File: src/rtl/branch_pkg.sv
`default_nettype none
// ============================================================================
// Module      : branch_pkg
// Description : Shared encodings for branch resolution and prediction:
//               PCSrc kinds, conditional-branch condition selects, and
//               2-bit saturating counter states with their update helper.
// Revision    : 1.0  initial release
// ============================================================================
package branch_pkg;

    // PCSrc encodings (2'b11 behaves like PCSRC_NONE)
    localparam logic [1:0] PCSRC_NONE   = 2'b00;
    localparam logic [1:0] PCSRC_COND   = 2'b01;
    localparam logic [1:0] PCSRC_UNCOND = 2'b10;

    // opcode2 condition selects for conditional branches (110/111 never taken)
    localparam logic [2:0] BR_Z  = 3'b000;
    localparam logic [2:0] BR_NZ = 3'b001;
    localparam logic [2:0] BR_LT = 3'b010;
    localparam logic [2:0] BR_GE = 3'b011;
    localparam logic [2:0] BR_GT = 3'b100;
    localparam logic [2:0] BR_LE = 3'b101;

    // 2-bit saturating counter states; MSB is the predicted direction
    localparam logic [1:0] SC_SNT = 2'b00;
    localparam logic [1:0] SC_WNT = 2'b01;
    localparam logic [1:0] SC_WT  = 2'b10;
    localparam logic [1:0] SC_ST  = 2'b11;

    // Step a counter toward the observed direction, holding at the ends
    function automatic logic [1:0] sc_update(input logic [1:0] cur, input logic taken);
        logic [1:0] nxt;
        nxt = cur;
        if (taken && (cur != SC_ST)) begin
            nxt = cur + 2'b01;
        end else if (!taken && (cur != SC_SNT)) begin
            nxt = cur - 2'b01;
        end
        return nxt;
    endfunction

endpackage
`default_nettype wire

File: src/rtl/branch_cond_eval.sv
`default_nettype none
// ============================================================================
// Module      : branch_cond_eval
// Description : Combinational branch decision from PCSrc, opcode2 and a
//               two's-complement operand. No valid qualification here so
//               the single-cycle core can reuse it directly.
// Ports       : PCSrc      in  2         branch kind
//               opcode2    in  3         condition select for PCSRC_COND
//               operand    in  REG_BITS  value under test (signed)
//               cond_taken out 1         branch taken
// Revision    : 1.0  initial release
// ============================================================================
module branch_cond_eval
    import branch_pkg::*;
#(
    parameter int REG_BITS = 32
) (
    input  logic [1:0]          PCSrc,
    input  logic [2:0]          opcode2,
    input  logic [REG_BITS-1:0] operand,
    output logic                cond_taken
);

    logic w_zero;
    logic w_neg;
    logic w_cond;

    assign w_zero = (operand == '0);
    assign w_neg  = operand[REG_BITS-1];

    always_comb begin
        w_cond = 1'b0;
        case (opcode2)
            BR_Z:    w_cond = w_zero;
            BR_NZ:   w_cond = !w_zero;
            BR_LT:   w_cond = w_neg;
            BR_GE:   w_cond = !w_neg;
            BR_GT:   w_cond = !w_neg && !w_zero;
            BR_LE:   w_cond = w_neg || w_zero;
            default: w_cond = 1'b0;
        endcase
    end

    always_comb begin
        cond_taken = 1'b0;
        case (PCSrc)
            PCSRC_COND:   cond_taken = w_cond;
            PCSRC_UNCOND: cond_taken = 1'b1;
            default:      cond_taken = 1'b0;
        endcase
    end

endmodule
`default_nettype wire

File: src/rtl/branch_predictor.sv
`default_nettype none
// ============================================================================
// Module      : branch_predictor
// Description : Fetch-time direction predictor built from a PC-indexed table
//               of 2-bit saturating counters, with EX-stage resolution,
//               table training, a registered mispredict flush and saturating
//               branch / mispredict performance counters.
// Ports       : clk, rst         clock, asynchronous active-high reset
//               fetch_pc         in   PC being fetched
//               pred_taken       out  combinational prediction for fetch_pc
//               res_valid        in   EX holds a valid instruction
//               res_pc           in   PC of the EX instruction
//               PCSrc, opcode2   in   branch kind / condition select
//               operand          in   value tested by the condition
//               res_pred         in   prediction carried with the instruction
//               branch           out  combinational actual-taken decision
//               flush            out  registered mispredict pulse
//               flush_taken      out  registered branch, valid with flush
//               branch_cnt       out  resolved branch count (saturating)
//               mispred_cnt      out  mispredict count (saturating)
// Revision    : 1.0  initial release
// ============================================================================
module branch_predictor
    import branch_pkg::*;
#(
    parameter int REG_BITS = 32,
    parameter int ENTRIES  = 64,
    parameter int CNT_BITS = 16
) (
    input  logic                clk,
    input  logic                rst,
    input  logic [REG_BITS-1:0] fetch_pc,
    output logic                pred_taken,
    input  logic                res_valid,
    input  logic [REG_BITS-1:0] res_pc,
    input  logic [1:0]          PCSrc,
    input  logic [2:0]          opcode2,
    input  logic [REG_BITS-1:0] operand,
    input  logic                res_pred,
    output logic                branch,
    output logic                flush,
    output logic                flush_taken,
    output logic [CNT_BITS-1:0] branch_cnt,
    output logic [CNT_BITS-1:0] mispred_cnt
);

    localparam int c_IDX_BITS = $clog2(ENTRIES);

    // Flop array rather than RAM: every entry must clear on async reset
    logic [1:0]            r_table [ENTRIES];
    logic [c_IDX_BITS-1:0] w_fetch_idx;
    logic [c_IDX_BITS-1:0] w_res_idx;
    logic                  w_cond_taken;
    logic                  w_resolved;
    logic                  w_mispred;
    logic                  r_flush;
    logic                  r_flush_taken;
    logic [CNT_BITS-1:0]   r_branch_cnt;
    logic [CNT_BITS-1:0]   r_mispred_cnt;
    logic                  w_unused_pc_bits;

    // Word-aligned PCs: skip the byte offset, use the next log2(ENTRIES) bits
    assign w_fetch_idx = fetch_pc[c_IDX_BITS+1:2];
    assign w_res_idx   = res_pc[c_IDX_BITS+1:2];

    assign w_unused_pc_bits = ^{fetch_pc[1:0], fetch_pc[REG_BITS-1:c_IDX_BITS+2],
                                res_pc[1:0],   res_pc[REG_BITS-1:c_IDX_BITS+2]};

    branch_cond_eval #(
        .REG_BITS (REG_BITS)
    ) u_cond (
        .PCSrc      (PCSrc),
        .opcode2    (opcode2),
        .operand    (operand),
        .cond_taken (w_cond_taken)
    );

    assign branch     = res_valid && w_cond_taken;
    assign w_resolved = res_valid && ((PCSrc == PCSRC_COND) || (PCSrc == PCSRC_UNCOND));
    // Non-branches never mispredict, whatever res_pred says
    assign w_mispred  = w_resolved && (branch != res_pred);

    // Read is from the registered table, so a same-cycle update to the
    // fetched index is not visible until the next cycle
    assign pred_taken = r_table[w_fetch_idx][1];

    always_ff @(posedge clk or posedge rst) begin
        if (rst) begin
            for (int i = 0; i < ENTRIES; i++) begin
                r_table[i] <= SC_WNT;
            end
        end else if (w_resolved) begin
            for (int i = 0; i < ENTRIES; i++) begin
                if (w_res_idx == c_IDX_BITS'(i)) begin
                    r_table[i] <= sc_update(r_table[i], branch);
                end
            end
        end
    end

    always_ff @(posedge clk or posedge rst) begin
        if (rst) begin
            r_flush       <= 1'b0;
            r_flush_taken <= 1'b0;
        end else begin
            r_flush       <= w_mispred;
            r_flush_taken <= branch;
        end
    end

    always_ff @(posedge clk or posedge rst) begin
        if (rst) begin
            r_branch_cnt  <= '0;
            r_mispred_cnt <= '0;
        end else begin
            if (w_resolved && (r_branch_cnt != '1)) begin
                r_branch_cnt <= r_branch_cnt + CNT_BITS'(1);
            end
            if (w_mispred && (r_mispred_cnt != '1)) begin
                r_mispred_cnt <= r_mispred_cnt + CNT_BITS'(1);
            end
        end
    end

    assign flush       = r_flush;
    assign flush_taken = r_flush_taken;
    assign branch_cnt  = r_branch_cnt;
    assign mispred_cnt = r_mispred_cnt;

endmodule
`default_nettype wire

File: config.mk
export PLATFORM = ihp-sg13g2
export DESIGN_NAME = branch_predictor
export DESIGN_NICKNAME = d
export VERILOG_FILES = /design/src/rtl/branch_pkg.sv /design/src/rtl/branch_cond_eval.sv /design/src/rtl/branch_predictor.sv
export SDC_FILE = /design/constraint.sdc
export NUM_CORES = 1
export LEC_CHECK = 0
export BUFFER_PORTS_ARGS = -buffer_cell sg13g2_buf_4
export CORE_AREA = 22 22 209 212
export DETAILED_ROUTE_END_ITERATION = 7
export DIE_AREA = 0 0 231 234
export PLACE_DENSITY_LB_ADDON = 0.15
export SYNTH_ARGS = -nofsm -noshare
export SYNTH_HDL_FRONTEND = slang
export SYNTH_HIERARCHICAL = 1
export SYNTH_SLANG_ARGS = --single-unit
File: constraint.sdc
create_clock -name clk -period 9.5 [get_ports clk]
set_input_delay 1.425 -clock clk [delete_from_list [all_inputs] [get_ports clk]]
set_output_delay 1.425 -clock clk [all_outputs]
set_load 0.02 [all_outputs]
File: ihp-sg13g2_excerpts/config.mk
# Some lines of ihp-sg13g2/config.mk
# A value set with ?= is a default, which the design's own settings replace.
export DONT_USE_CELLS += \
sg13g2_lgcp_1 \
sg13g2_sighold \
sg13g2_slgcp_1 \
sg13g2_dfrbp_2
export CORE_MARGIN ?= 17.5
export PLACE_DENSITY ?= 0.65
export MIN_ROUTING_LAYER    ?= Metal2
export MAX_ROUTING_LAYER    ?= Metal5
File: ihp-sg13g2_excerpts/tech.lef
# Some lines of ihp-sg13g2/lef/sg13g2_tech.lef
LAYER Metal1
  TYPE ROUTING ;
  DIRECTION HORIZONTAL ;
  PITCH 0.42 ;
  WIDTH 0.16 ;
END Metal1
LAYER Metal2
  TYPE ROUTING ;
  DIRECTION VERTICAL ;
  PITCH 0.48 ;
  WIDTH 0.20 ;
END Metal2
LAYER Metal3
  TYPE ROUTING ;
  DIRECTION HORIZONTAL ;
  PITCH 0.42 ;
  WIDTH 0.20 ;
END Metal3
LAYER Metal4
  TYPE ROUTING ;
  DIRECTION VERTICAL ;
  PITCH 0.48 ;
  WIDTH 0.20 ;
END Metal4
LAYER Metal5
  TYPE ROUTING ;
  DIRECTION HORIZONTAL ;
  PITCH 0.42 ;
  WIDTH 0.20 ;
END Metal5
# Some lines of ihp-sg13g2/lef/sg13g2_stdcell.lef
SITE CoreSite
  CLASS CORE ;
  SIZE 0.48 BY 3.78 ;
END CoreSite
File: ihp-sg13g2_excerpts/setRC.tcl
# Some lines of ihp-sg13g2/setRC.tcl
# kohm/um and pF/um, for estimates until the routed wires are extracted.
set_layer_rc -layer Metal2 -resistance 2.53519E-03 -capacitance 1.69121E-04
set_layer_rc -layer Metal3 -resistance 1.54329E-03 -capacitance 1.82832E-04
set_layer_rc -layer Metal4 -resistance 6.31424E-04 -capacitance 1.66454E-04
set_layer_rc -layer Metal5 -resistance 6.84051E-04 -capacitance 8.57431E-05
set_wire_rc -signal -resistance 2.07259E-03 -capacitance 1.73072E-04
set_wire_rc -clock -resistance 2.48603E-03 -capacitance 1.44812E-04
File: ihp-sg13g2_excerpts/cells.lib
/* Excerpt of the cell library that the flow read, with its values unchanged. It holds, for a
   selection of cell families, the type with the most total area after synthesis (run 1). It also
   covers part of the worst setup path after synthesis (run 1). Some of that path's arcs have their
   delay table, in full. Where several tables fit an arc's edges, the slowest sets its delay; tables
   that set no delay on this path are left out. The other tables are samples, cut to their first
   index points. Everything else is left out. */
/* ihp-sg13g2/lib/sg13g2_stdcell_typ_1p20V_25C.lib */
library (sg13g2_stdcell_typ_1p20V_25C) {
  delay_model : table_lookup;
  capacitive_load_unit (1,pf);
  leakage_power_unit : "1pW";
  time_unit : "1ns";
  voltage_unit : "1V";
  input_threshold_pct_fall : 50;
  input_threshold_pct_rise : 50;
  nom_temperature : 25;
  nom_voltage : 1.2;
  output_threshold_pct_fall : 50;
  output_threshold_pct_rise : 50;
  slew_lower_threshold_pct_fall : 20;
  slew_lower_threshold_pct_rise : 20;
  slew_upper_threshold_pct_fall : 80;
  slew_upper_threshold_pct_rise : 80;
  operating_conditions (sg13g2_stdcell_typ_1p20V_25C) {
    process : 1;
    temperature : 25;
    voltage : 1.2;
  }
  lu_table_template (TIMING_DELAY_7x7ds1) {
    variable_1 : input_net_transition;
    variable_2 : total_output_net_capacitance;
  }
  power_lut_template (passive_POWER_7x1ds1) {
    variable_1 : input_transition_time;
  }
  cell (sg13g2_a21oi_1) {
    area : 9.072;
    cell_leakage_power : 114.477;
    pin (Y) {
      direction : "output";
      function : "!((A1*A2)+B1)";
      max_capacitance : 0.3;
    }
    pin (A1) {
      direction : "input";
      capacitance : 0.00301392;
      rise_capacitance : 0.00298592;
      fall_capacitance : 0.00304192;
    }
    pin (A2) {
      direction : "input";
      capacitance : 0.00304949;
      rise_capacitance : 0.00309582;
      fall_capacitance : 0.00300316;
    }
    pin (B1) {
      direction : "input";
      capacitance : 0.00287829;
      rise_capacitance : 0.0029488;
      fall_capacitance : 0.00280779;
    }
  }
  cell (sg13g2_dfrbpq_1) {
    area : 48.9888;
    cell_leakage_power : 510.516;
    pin (Q) {
      direction : "output";
      function : "IQ";
      max_capacitance : 0.3;
    }
    pin (CLK) {
      direction : "input";
      capacitance : 0.00276968;
      rise_capacitance : 0.00296935;
      fall_capacitance : 0.00253673;
      internal_power () {
        rise_power (passive_POWER_7x1ds1) {
          index_1 ("0.0186, 0.0966, 0.174");
          values ( \
            "0.0110468, 0.0106605, 0.0106869" \
          );
        }
      }
    }
    pin (D) {
      direction : "input";
      capacitance : 0.00141962;
      rise_capacitance : 0.00140953;
      fall_capacitance : 0.00142972;
    }
    pin (RESET_B) {
      direction : "input";
      capacitance : 0.00508666;
      rise_capacitance : 0.00509659;
      fall_capacitance : 0.00507838;
    }
    ff (IQ,IQN) {
      clear : "RESET_B'";
      clocked_on : "CLK";
      next_state : "D";
    }
  }
  cell (sg13g2_mux2_1) {
    area : 18.144;
    cell_leakage_power : 246.339;
    pin (X) {
      direction : "output";
      function : "(!S*A0)+(S*A1)";
      max_capacitance : 0.3;
    }
    pin (A0) {
      direction : "input";
      capacitance : 0.00278055;
      rise_capacitance : 0.00282301;
      fall_capacitance : 0.00273808;
    }
    pin (A1) {
      direction : "input";
      capacitance : 0.00288461;
      rise_capacitance : 0.0029269;
      fall_capacitance : 0.00284232;
    }
    pin (S) {
      direction : "input";
      capacitance : 0.00505031;
      rise_capacitance : 0.00509659;
      fall_capacitance : 0.00500403;
    }
  }
  cell (sg13g2_mux4_1) {
    area : 38.1024;
    pin (X) {
      direction : "output";
      function : "(A0*(!S0*!S1))+(A1*(S0*!S1))+(A2*(!S0*S1))+(A3*(S0*S1))";
      max_capacitance : 0.3;
      timing () {
        related_pin : "S0";
        timing_sense : positive_unate;
        timing_type : combinational;
        when : "(!A2 * A3 * S1)";
        cell_rise (TIMING_DELAY_7x7ds1) {
          index_1 ("0.0186, 0.0966, 0.174, 0.3294, 0.6408, 1.263, 2.5074");
          index_2 ("0.001, 0.0234, 0.039, 0.0648, 0.108, 0.18, 0.3");
          values ( \
            "0.120473, 0.201212, 0.245938, 0.31833, 0.438591, 0.638412, 0.971346", \
            "0.158619, 0.239544, 0.284612, 0.357111, 0.477384, 0.677227, 1.01079", \
            "0.187564, 0.270084, 0.315357, 0.387927, 0.508186, 0.708321, 1.04138", \
            "0.230923, 0.317411, 0.362997, 0.435976, 0.556406, 0.756398, 1.08933", \
            "0.294302, 0.388551, 0.435374, 0.508506, 0.629241, 0.828878, 1.16201", \
            "0.379656, 0.490892, 0.539744, 0.613962, 0.734719, 0.93428, 1.26718", \
            "0.489721, 0.62756, 0.683652, 0.761491, 0.883191, 1.08307, 1.41562" \
          );
        }
      }
    }
    pin (A0) {
      direction : "input";
      capacitance : 0.0027824;
      rise_capacitance : 0.00282588;
      fall_capacitance : 0.00273892;
    }
    pin (A1) {
      direction : "input";
      capacitance : 0.00275974;
      rise_capacitance : 0.00280055;
      fall_capacitance : 0.00271894;
    }
    pin (A2) {
      direction : "input";
      capacitance : 0.00278105;
      rise_capacitance : 0.0028228;
      fall_capacitance : 0.0027393;
    }
    pin (A3) {
      direction : "input";
      capacitance : 0.00284281;
      rise_capacitance : 0.00288339;
      fall_capacitance : 0.00280222;
    }
    pin (S0) {
      direction : "input";
      capacitance : 0.00824878;
      rise_capacitance : 0.00983066;
      fall_capacitance : 0.0066669;
    }
    pin (S1) {
      direction : "input";
      capacitance : 0.00501805;
      rise_capacitance : 0.0050733;
      fall_capacitance : 0.0049628;
    }
  }
  cell (sg13g2_nor3_1) {
    area : 9.072;
    pin (Y) {
      direction : "output";
      function : "!(A+B+C)";
      max_capacitance : 0.3;
      timing () {
        related_pin : "C";
        timing_sense : negative_unate;
        timing_type : combinational;
        cell_fall (TIMING_DELAY_7x7ds1) {
          index_1 ("0.0186, 0.0966, 0.174, 0.3294, 0.6408, 1.263, 2.5074");
          index_2 ("0.001, 0.0234, 0.039, 0.0648, 0.108, 0.18, 0.3");
          values ( \
            "0.0238641, 0.073307, 0.106512, 0.161756, 0.253213, 0.406276, 0.661392", \
            "0.0474234, 0.119443, 0.155677, 0.211543, 0.303687, 0.456569, 0.71159", \
            "0.0598103, 0.153787, 0.196343, 0.257812, 0.352501, 0.50582, 0.760773", \
            "0.0751983, 0.2049, 0.259877, 0.334762, 0.441658, 0.601925, 0.857949", \
            "0.0941247, 0.279164, 0.354322, 0.453758, 0.587643, 0.774778, 1.05012", \
            "0.113784, 0.379457, 0.488376, 0.625412, 0.808695, 1.04882, 1.38001", \
            "0.127289, 0.50184, 0.662337, 0.86494, 1.12072, 1.45502, 1.88945" \
          );
        }
      }
    }
    pin (A) {
      direction : "input";
      capacitance : 0.00301098;
      rise_capacitance : 0.00297013;
      fall_capacitance : 0.00305182;
    }
    pin (B) {
      direction : "input";
      capacitance : 0.00302226;
      rise_capacitance : 0.00301265;
      fall_capacitance : 0.00303188;
    }
    pin (C) {
      direction : "input";
      capacitance : 0.00289876;
      rise_capacitance : 0.00297618;
      fall_capacitance : 0.00282134;
    }
  }
  cell (sg13g2_o21ai_1) {
    area : 9.072;
    cell_leakage_power : 126.64;
    pin (Y) {
      direction : "output";
      function : "!((A1+A2)*B1)";
      max_capacitance : 0.3;
    }
    pin (A1) {
      direction : "input";
      capacitance : 0.00337155;
      rise_capacitance : 0.00346418;
      fall_capacitance : 0.00327892;
    }
    pin (A2) {
      direction : "input";
      capacitance : 0.0033406;
      rise_capacitance : 0.00352754;
      fall_capacitance : 0.00315366;
    }
    pin (B1) {
      direction : "input";
      capacitance : 0.00320963;
      rise_capacitance : 0.00329962;
      fall_capacitance : 0.00311964;
    }
  }
}
======== Word-level counts from Yosys, hierarchy flattened ========
Index checks and enable logic that the tools add are counted.
cells by class
  add/sub/neg operators ................... 130
  magnitude comparators ................... 1
  eq/ne operators ......................... 137
  muxes and demuxes ....................... 133
  bitwise gates (word level) .............. 1
  reduce and logical (&&, ||, !) cells .... 334
operator list
  cell                   number
  $mux 2                 130
  $reduce_bool 2->1      128
  $eq 6x6->1 const B     32
  $reduce_and 3->1       64
  $logic_and 1x1->1      134
  $add 2x1->2 const B    64
  $ne 2x2->1 const B     64
  $sub 2x1->2 const B    64
  $eq 6x5->1 const B     16
  $eq 6x4->1 const B     8
  $add 16x1->16 const B  2
  $logic_not 32->1       1
  $ne 16x16->1 const B   2
  $eq 6x3->1 const B     4
  $bmux 2 s6             1
  $eq 6x2->1 const B     2
  $ge 7x7->1 const B     1
  $not 6->7              1
  $eq 3x2->1 const B     2
  $eq 3x3->1 const B     2
  $eq 6x1->1 const B     1
  $logic_not 6->1        1
  $pmux 1 s6             1
  $eq 3x1->1 const B     1
  7 further kinds        10
word-level totals
  bits in registers ....................... 162
  bits of input ports ..................... 105

======== Logic depth before layout (Yosys ltp) ========
Gate-level depths: netlist (run 1).
  word-level depth ........................ 10
  gate-level depth with buffers ........... 11
  mapped depth without buffers ............ 10

======== Hierarchy ========
The synthesis (run 1) kept the hierarchy.
by module, submodules not included
  module            instances  cells each  area an instance (µm²)  seq. area each (µm²)
  branch_predictor  1          1033        16906.4                 7936.2
  branch_cond_eval  1          27          359.2                   0.0

======== Worst setup path after synthesis (run 1) ========
No wires, ideal clock.
  path type ............................... in2out
  from .................................... in fetch_pc[2]
  to ...................................... out pred_taken
  arrival time ............................ 2.479 ns
  data required time ...................... 8.075 ns
  slack ................................... 5.596 ns
  cell stages on the path ................. 7
  path through ............................ buf_2 -> buf_2 -> mux4_1 -> nand3b_1 -> o21ai_1 -> nor3_1 -> a221oi_1
on the way
  word-level cells in the longest chain between the ends .. 4
ends and longest elaborated chain
  item                                        line                    source
  from (decl)                                 branch_predictor.sv:32  input logic [REG_BITS-1:0] fetch_pc,
  $not 6->7 (implied by the code)             branch_predictor.sv:85  assign pred_taken = r_table[w_fetch_idx][1];
  $bmux 2 s6                                  branch_predictor.sv:85
  $mux 2 (implied by the code) (2 in series)  branch_predictor.sv:85
  to (decl)                                   branch_predictor.sv:33  output logic pred_taken,
Every way passes these cells. The select of a mux whose other input is x is not followed.

======== Worst setup path in the final report (run 1) ========
Same ends and word-level chain as after synthesis.

======== Cells and area after synthesis (run 1), for the excerpt's cell types ========
instances and area
  library cell      number  area (µm²)
  dfrbpq_1          162     7936.2
  o21ai_1           143     1297.3
  mux2_1            65      1179.4
  a21oi_1           83      753.0
  mux4_1            15      571.5
  nor3_1            58      526.2
  other types (28)  534     5002.0
  total             1060    17265.5

======== Worst setup path after synthesis (run 1), arc by arc ========
No wires, ideal clock.
launch
  path type ............................... in2out
  input arrival ........................... 1.4250 ns
arcs
  library cell  pins     edges         slew at the input (ns)  fanout  load (pF)  cell delay (ns)  output arrival (ns)
  buf_2         A to X   rise to rise  0.0000                  6       0.0518     0.1240           1.5490
  buf_2         A to X   rise to rise  0.1142                  10      0.0846     0.2235           1.7725
  mux4_1        S0 to X  rise to rise  0.1806                  1       0.0031     0.1972           1.9697
  nand3b_1      C to Y   rise to fall  0.0384                  1       0.0032     0.0798           2.0495
  o21ai_1       A2 to Y  fall to rise  0.0558                  1       0.0030     0.0867           2.1362
  nor3_1        C to Y   rise to fall  0.0715                  1       0.0030     0.0455           2.1817
  a221oi_1      A2 to Y  fall to rise  0.0407                  1       0.0200     0.2968           2.4786
end of the path
  arrival time ............................ 2.4786 ns
  data required time ...................... 8.0750 ns
  slack ................................... 5.5964 ns

==> run metrics, run 1 <==
crit-path max FO 8; area after detailed placement ~19,000 um^2; vias approximately 8,000; residual overflow from global routing 0; share of the yosys chip area belonging to registers 46.0%; largest vdd supply drop 2.22 mV; maximum number of pins on one net before global-route repair 17; critical setup path kind in2out; summed negative setup slack over all endpoints 0 ns; Cell variety after synth 34; standard cell core area 35,300 um^2; Gate Count Post-Synth 1,060; final standard cell area without fillers 20,000 um^2; buffers from clock root to sink, at most 3; Final Net Count between 1,000 and 1,500; Clock Power Share 38.5%; result of the run finished with violations; uppermost routed layer Metal5; count of final setup violators 0; wire length of the first global-routing pass roughly 53,000 um; Hold WC Path Type reg2reg; total wirelength of the detailed-routed design 34,000 um; starting utilization of the core area 48.9%; total clock buffers created by CTS 49; routed length on Metal3 15,400 um; Taps Inserted 0; average wire per cell in the routed design around 28 um; final core utilization 56.7%; average vias per placed instance 6.67; number of buffers added for setup after CTS 0; antenna violations before repair 0; unrepaired setup endpoints after global routing false; average cell area after synthesis 16.3 um^2; final worst-path setup slack 5.13 ns; most frequent standard cell in the layout excluding fill and tap cells sg13g2_dfrbpq_1; startpoint of the tightest hold check path r_table[72]$_DFFE_PP1P_; share of the cycle needed by the critical path after routing 46.0%; CTS HTree Levels 5; switching power summed over all nets 355 uW; vias in the first global route 8,201; Sw Share approximately a fifth; Main synth FF type sg13g2_dfrbpq_1; final hold slack 0.288 ns; count of hold buffers inserted by post-cts repair 0; count of boundary I/O pins 141; post-synthesis sequential element count 162; Highest Clock Rate 229 MHz; Cell Int Power about 1.5 mW; arrival time of data at the critical path endpoint a little under 3 ns; netlist area before placement between 15,000 and 20,000 um^2; Syn-to-layout area delta 16.0%; YS warnings 4; worst slack at placement just over 5 ns; count of antenna-violating nets left after detailed routing 0; Std-Cell Rows 50; DIE WIDTH about 230 um; Synth Net Count 1,165; combinational power share 9.5%; clock root cell sg13g2_buf_8; clock tree from TritonCTS done; routability cong. approximately 0.52; placed wire-length estimate after detailed placement approximately 26,000 um; top library cells by usage in the layout, fill and taps aside sg13g2_dfrbpq_1 (162), sg13g2_o21ai_1 (143), sg13g2_buf_1 (101); number of max-capacitance violations reported 0; FF-to-FF Start branch_cnt[2]$_DFFE_PP0P_; failing checks fanout limit; Power Dens Cells 94.4 nW/um^2; post-route clock skew 0.00330 ns; total DRC errors in the routed layout 0; Worst Tran Pin Value 0.574 ns; Worst EP required 8.08 ns; CTS-repair resized insts 0; overall die height around 230 um; total routing usage reported by global routing 8.38%; count of antenna diodes in the layout 0; fraction of layout cells with a size suffix above 1 between 10 and 15%; clock insertion delay at the later pin of the skew report 0.37 ns; clock slew seen by the registers of the worst setup and hold paths 0.03 ns; wire length on Metal2 17,700 um; total Metal4 wirelength after detailed routing 849 um; Leakage 1090 nW; slew margin rel. 77.1%; Fillers 1,870; number of clock sinks seen by CTS 162; CP Launch Point fetch_pc[2]; number of max-fanout violations in the final report 1; drt initial violations 458; Sequential cell area 7940 um^2; type of destination of the critical path output pin; final critical-path required period 4.37 ns; area enclosed by the die boundary 54,100 um^2; area occupied by multi-input gates 8150 um^2; max-slew violation count 0; DR pass1 iterations 5; hold violation total from the final report 0; count of buffers inserted at the top-level ports 88; register share of total power 52.0%; type of element launching the critical path input port
state kept, by name, indices dropped and copies added, names as in the netlist:
name / flops
mispred_cnt: 16
branch_cnt: 16
flush_taken: 1
r_table: 128
flush: 1
cell usage after synthesis (all sizes together), types with 25 or more instances:
cell type | number | area share [%]
dfrbpq | 162 | 46
o21ai | 143 | 7.5
buf | 94 | 4.5
a21oi | 84 | 4.4
inv | 75 | 2.4
nor2 | 74 | 3.1
mux2 | 65 | 6.8
nor3 | 60 | 3.2
a221oi | 45 | 3.8
nand2 | 42 | 1.8
nand2b | 38 | 2.0
nand4 | 25 | 1.6
power groups by stage:
stage                     clock (mW)  sequential (mW)  combinational, mW
after floorplan                    0             1.00             0.0950
after global placement             0            0.989              0.178
after detailed placement           0            0.990              0.181
after CTS                      0.735            0.983              0.181
after global routing           0.764            0.988              0.195
final                          0.728            0.982              0.179
worst paths after layout:
path / end / slack, ns / cells past startpoint
worst max-delay path: pred_taken / 5.13 / 8
worst min-delay path: r_table[73]$_DFFE_PP0P_ / 0.29 / 1
worst max register to register: branch_cnt[14]$_DFFE_PP0P_ / 8.19 / 5
worst min register to register: r_table[73]$_DFFE_PP0P_ / 0.29 / 1
max in group asynchronous: r_table[111]$_DFFE_PP0P_ / 7.11 / 6
min in group asynchronous: r_table[42]$_DFFE_PP1P_ / 1.37 / 2
cell families (layout without fill, tap and decap cells):
family	after synthesis	after routing	share of synthesized area, %
buffers and inverters	169	315	6.82
xor gates and xnor gates	25	25	2.10
AOI/OAI and AO/OA	288	288	16.8
and+or+nand+nor	336	336	18.1
muxes	80	80	10.1
DFF	162	162	46.0
critical path, cell delays in order:
cell and delay [ns]:
sg13g2_buf_4 0.15, sg13g2_buf_1 0.39, sg13g2_mux4_1 0.28, sg13g2_nor2b_1 0.05, sg13g2_nor4_1 0.18, sg13g2_nor3_1 0.08
sg13g2_a221oi_1 0.23, sg13g2_buf_4 0.17
through the flow:
stage | instances | total power, mW
6_report | 1206 | 1.89
5_1_grt | 1206 | 1.95
4_1_cts | 1206 | 1.90
3_5_place_dp | 1155 | 1.17
3_3_place_gp | 1155 | 1.17
2_1_floorplan | 1060 | 1.10
routing by layer:
| metal | vias up | track usage, % |
|---|---|---|
| Metal5 | - | 0 |
| Metal4 | 3 | 0 |
| Metal2 | 3668 | 21.0 |
| Metal3 | 160 | 13.4 |
| Metal1 | 4215 | - |
area by class of cell:
type | count | share of cell area [%]
clock buffers | 49 | 7.51
clock inverters | 2 | 0.0544
inverters | 75 | 2.04
multi-input cells | 729 | 40.7
flip-flops and latches | 162 | 39.6
repair buffers | 189 | 10.0
(Power assumes the default switching activity.)
==> run 2, diff against run 1 <==
--- a/config.mk
+++ b/config.mk
@@ -5,10 +5,11 @@
 export SDC_FILE = /design/constraint.sdc
 export NUM_CORES = 1
 export LEC_CHECK = 0
+export ABC_AREA = 1
 export BUFFER_PORTS_ARGS = -buffer_cell sg13g2_buf_4
-export CORE_AREA = 22 22 209 212
+export CORE_AREA = 22 22 211 214
 export DETAILED_ROUTE_END_ITERATION = 7
-export DIE_AREA = 0 0 231 234
+export DIE_AREA = 0 0 233 236
 export PLACE_DENSITY_LB_ADDON = 0.15
 export SYNTH_ARGS = -nofsm -noshare
 export SYNTH_HDL_FRONTEND = slang
==> constraint.sdc (replaced) <==
create_clock -name clk -period 3.6 [get_ports clk]
set_input_delay 0.54 -clock clk [delete_from_list [all_inputs] [get_ports clk]]
set_output_delay 0.54 -clock clk [all_outputs]
set_load 0.02 [all_outputs]
==> run 2 against run 1 <==
  * The run still ends with fanout limit unresolved
  * Clock power grew to 2.7 times the previous value
  * Sequential power grew to 2.8 times the previous value
  * Via count grew 8.0%
  * Combinational power grew to 3.3 times the previous value
  * Worst hold slack lost 0.012 ns
  * Critical endpoint is now branch
==> run metrics, run 2 <==
result of the run finished with violations; failing checks fanout limit; largest vdd supply drop 3.26 mV (+47%); area share of the leading cell type in the synthesized netlist 45.3% (-0.67 points); average cell area after synthesis 14.3 um^2 (-12%); Taps Inserted 0 (unchanged); overall die height 236 um (+0.85%); total wirelength of the detailed-routed design 34,500 um (+1.6%); total routing usage reported by global routing 8.60% (+0.23 points); summed negative setup slack over all endpoints 0 ns (unchanged); Cell variety after synth 26 (-24%); post-route clock skew 0.00426 ns (+0.000957 ns); cell count of the worst hold path 1 (unchanged); Main synth FF type sg13g2_dfrbpq_1; leading cell types by count after synthesis sg13g2_dfrbpq_1 (162), sg13g2_inv_1 (133), sg13g2_a21oi_1 (118), sg13g2_nand2_1 (116), sg13g2_o21ai_1 (115); Worst Tran Pin Value 0.570 ns (-0.00428 ns); final hold slack 0.275 ns (-0.0123 ns); total DRC errors in the routed layout 0 (unchanged); fraction of layout cells with a size suffix above 1 13.7% (+1.3 points); most area-consuming cells after synthesis sg13g2_dfrbpq_1 (45%), sg13g2_a21oi_1 (6.1%), sg13g2_xnor2_1 (6.0%); Std-Cell Rows 50 (unchanged); final standard cell area without fillers 20,600 um^2 (+2.6%); antenna violations before repair 0 (unchanged); total clock buffers created by CTS 49 (unchanged); average wire per cell in the routed design 24.6 um (-13%); CTS HTree Levels 5 (unchanged); Worst EP required 3.06 ns (-5.02 ns); total power of the final layout 5.30 mW (+180%); Largest register FFs 128 (unchanged); count of hold buffers inserted by post-cts repair 0 (unchanged); clock slew seen by the registers of the worst setup and hold paths 0.02 ns (about the same); top library cells by usage in the layout, fill and taps aside sg13g2_dfrbpq_1 (162), sg13g2_inv_1 (135), sg13g2_a21oi_1 (118); placed wire-length estimate after detailed placement 26,400 um (+3.1%); FF-to-FF path depth 11 (+6); type of destination of the critical path output pin; vias 8,687 (+8.0%); netlist area before placement 17,500 um^2 (+1.5%); DIE WIDTH 233 um (+0.87%); count of boundary I/O pins 141 (unchanged); slew margin rel. 77.3% (+0.17 points); Cell Chain, Critical Path buf_4, nor2_1, nand2_1, nor2_1, nand2_2, nor2_2, nand2_2, nand3_1, nand3_1, nand2_1, nand2_1, nand2_1, nand2_1, inv_1, buf_1, buf_4; top-count cell post-synth sg13g2_dfrbpq_1; residual overflow from global routing 0 (unchanged); vias in the first global route 8,768 (+6.9%); total Metal4 wirelength after detailed routing 1160 um (+36%); wire length of the first global-routing pass 55,900 um (+5.0%); number of clock sinks seen by CTS 162 (unchanged); type of element launching the critical path input port; Syn-to-layout area delta 17.3%; Fillers 1,931 (+3.3%); post-synthesis sequential element count 162 (unchanged); standard cell core area 35,700 um^2 (+1.0%); final critical-path required period between 2 and 3 ns; Gate Count Post-Synth 1,227 (+16%); number of max-fanout violations in the final report 1 (unchanged); crit-path max FO 8 (unchanged); count of buffers inserted at the top-level ports 88 (unchanged); slowest cell on the critical path sg13g2_nand2_1; share of the cycle needed by the critical path after routing between 70% and 80%; area enclosed by the die boundary 55,000 um^2 (+1.7%); number of buffers added for setup after CTS 0 (unchanged); YS warnings 4 (unchanged); count of antenna diodes in the layout 0 (unchanged); drt initial violations 361 (-21%); cell with the most instances on the worst path sg13g2_nand2_1; uppermost routed layer Metal4; delay-heaviest family, CP simple AND/OR/NAND/NOR gates; maximum number of pins on one net before global-route repair 17 (unchanged); average vias per placed instance 6.19 (-7.3%); number of max-capacitance violations reported 0 (unchanged); clock insertion delay at the later pin of the skew report 0.37 ns (about the same); clock root cell sg13g2_buf_8; clock tree from TritonCTS done; CTS-repair resized insts 0 (unchanged); unrepaired setup endpoints after global routing false; routability cong. 0.572 (+9.9%); logic depth of the worst setup path including buffers 16 (+8); most frequent standard cell in the layout excluding fill and tap cells sg13g2_dfrbpq_1; count of antenna-violating nets left after detailed routing 0 (unchanged); Leakage 1070 nW (-1.7%); DR pass1 iterations 5 (unchanged); post-synthesis cell type with the largest combined area sg13g2_dfrbpq_1; Hold WC Path Type reg2reg; buffers from clock root to sink, at most 3 (unchanged); max-slew violation count 0 (unchanged); hold violation total from the final report 0 (unchanged); delay of the slowest critical-path stage 0.22 ns (-0.17 ns); routed length on Metal3 15,400 um (-0.40%); starting utilization of the core area 49.1% (+0.21 points); wire length on Metal2 18,000 um (+1.6%); Highest Clock Rate 384 MHz; Worst Path Buf+Inv 4 (+1); critical setup path kind in2out; register containing the most flip-flops in the final layout r_table; share of the yosys chip area belonging to registers 45.3% (-0.67 points); Synth Net Count 1,332 (+14%); area after detailed placement 19,000 um^2 (+2.9%); arrival time of data at the critical path endpoint 2.07 ns (-0.88 ns); Final Net Count 1,509 (+15%); count of final setup violators 0 (unchanged); Power Dens Cells 258 nW/um^2 (+170%)
## run 2: cells by family (layout without fill, tap and decap cells)
logic type,count (synthesis),in the layout,share of synthesized area [%]
mux,5,5,0.518
flops,162,162,45.3
buf+inv,180,357,6.30
xor+xnor,79,79,6.55
simple gates,559,559,28.6
compound gates,242,242,12.7
## run 2: path summary, 6_finish.rpt
path / slack, ns / end / from
max: 0.99 / branch / operand[15]
min: 0.28 / r_table[96]$_DFFE_PP1P_ / r_table[96]$_DFFE_PP1P_
max reg2reg: 1.25 / mispred_cnt[1]$_DFFE_PP0P_ / mispred_cnt[0]$_DFFE_PP0P_
min reg2reg: 0.28 / r_table[96]$_DFFE_PP1P_ / r_table[96]$_DFFE_PP1P_
max in group asynchronous: 2.27 / r_table[53]$_DFFE_PP0P_ / rst
min in group asynchronous: 0.51 / mispred_cnt[14]$_DFFE_PP0P_ / rst
## run 2: through the flow
step	setup slack, ns	instances	util, %
after floorplan	0.0958	1227	-
after global placement	0.815	1353	53.4
after detailed placement	0.792	1353	53.4
after CTS	0.930	1404	57.6
after global routing	0.724	1404	57.6
final	0.993	1404	57.6
## run 2: per-layer routing
layer,vias to the layer above,global-route usage [%]
Metal2,3900,21.6
Metal1,4607,-
Metal5,-,0
Metal4,0,0.0972
Metal3,180,13.7
## run 2: power by group
| part | internal [mW] | switching (mW) |
|---|---|---|
| combinational | 0.277 | 0.319 |
| sequential | 2.64 | 0.130 |
| clock | 1.32 | 0.613 |
## run 2: area by class of cell
type	instances	area [um^2]	area share, %
clock buffer	49	1500	7.32
clock inverter	2	10.9	0.0530
inverter	134	731	3.56
multi-input combinational	885	8480	41.3
sequential	162	7940	38.6
timing repair buffer	172	1890	9.19
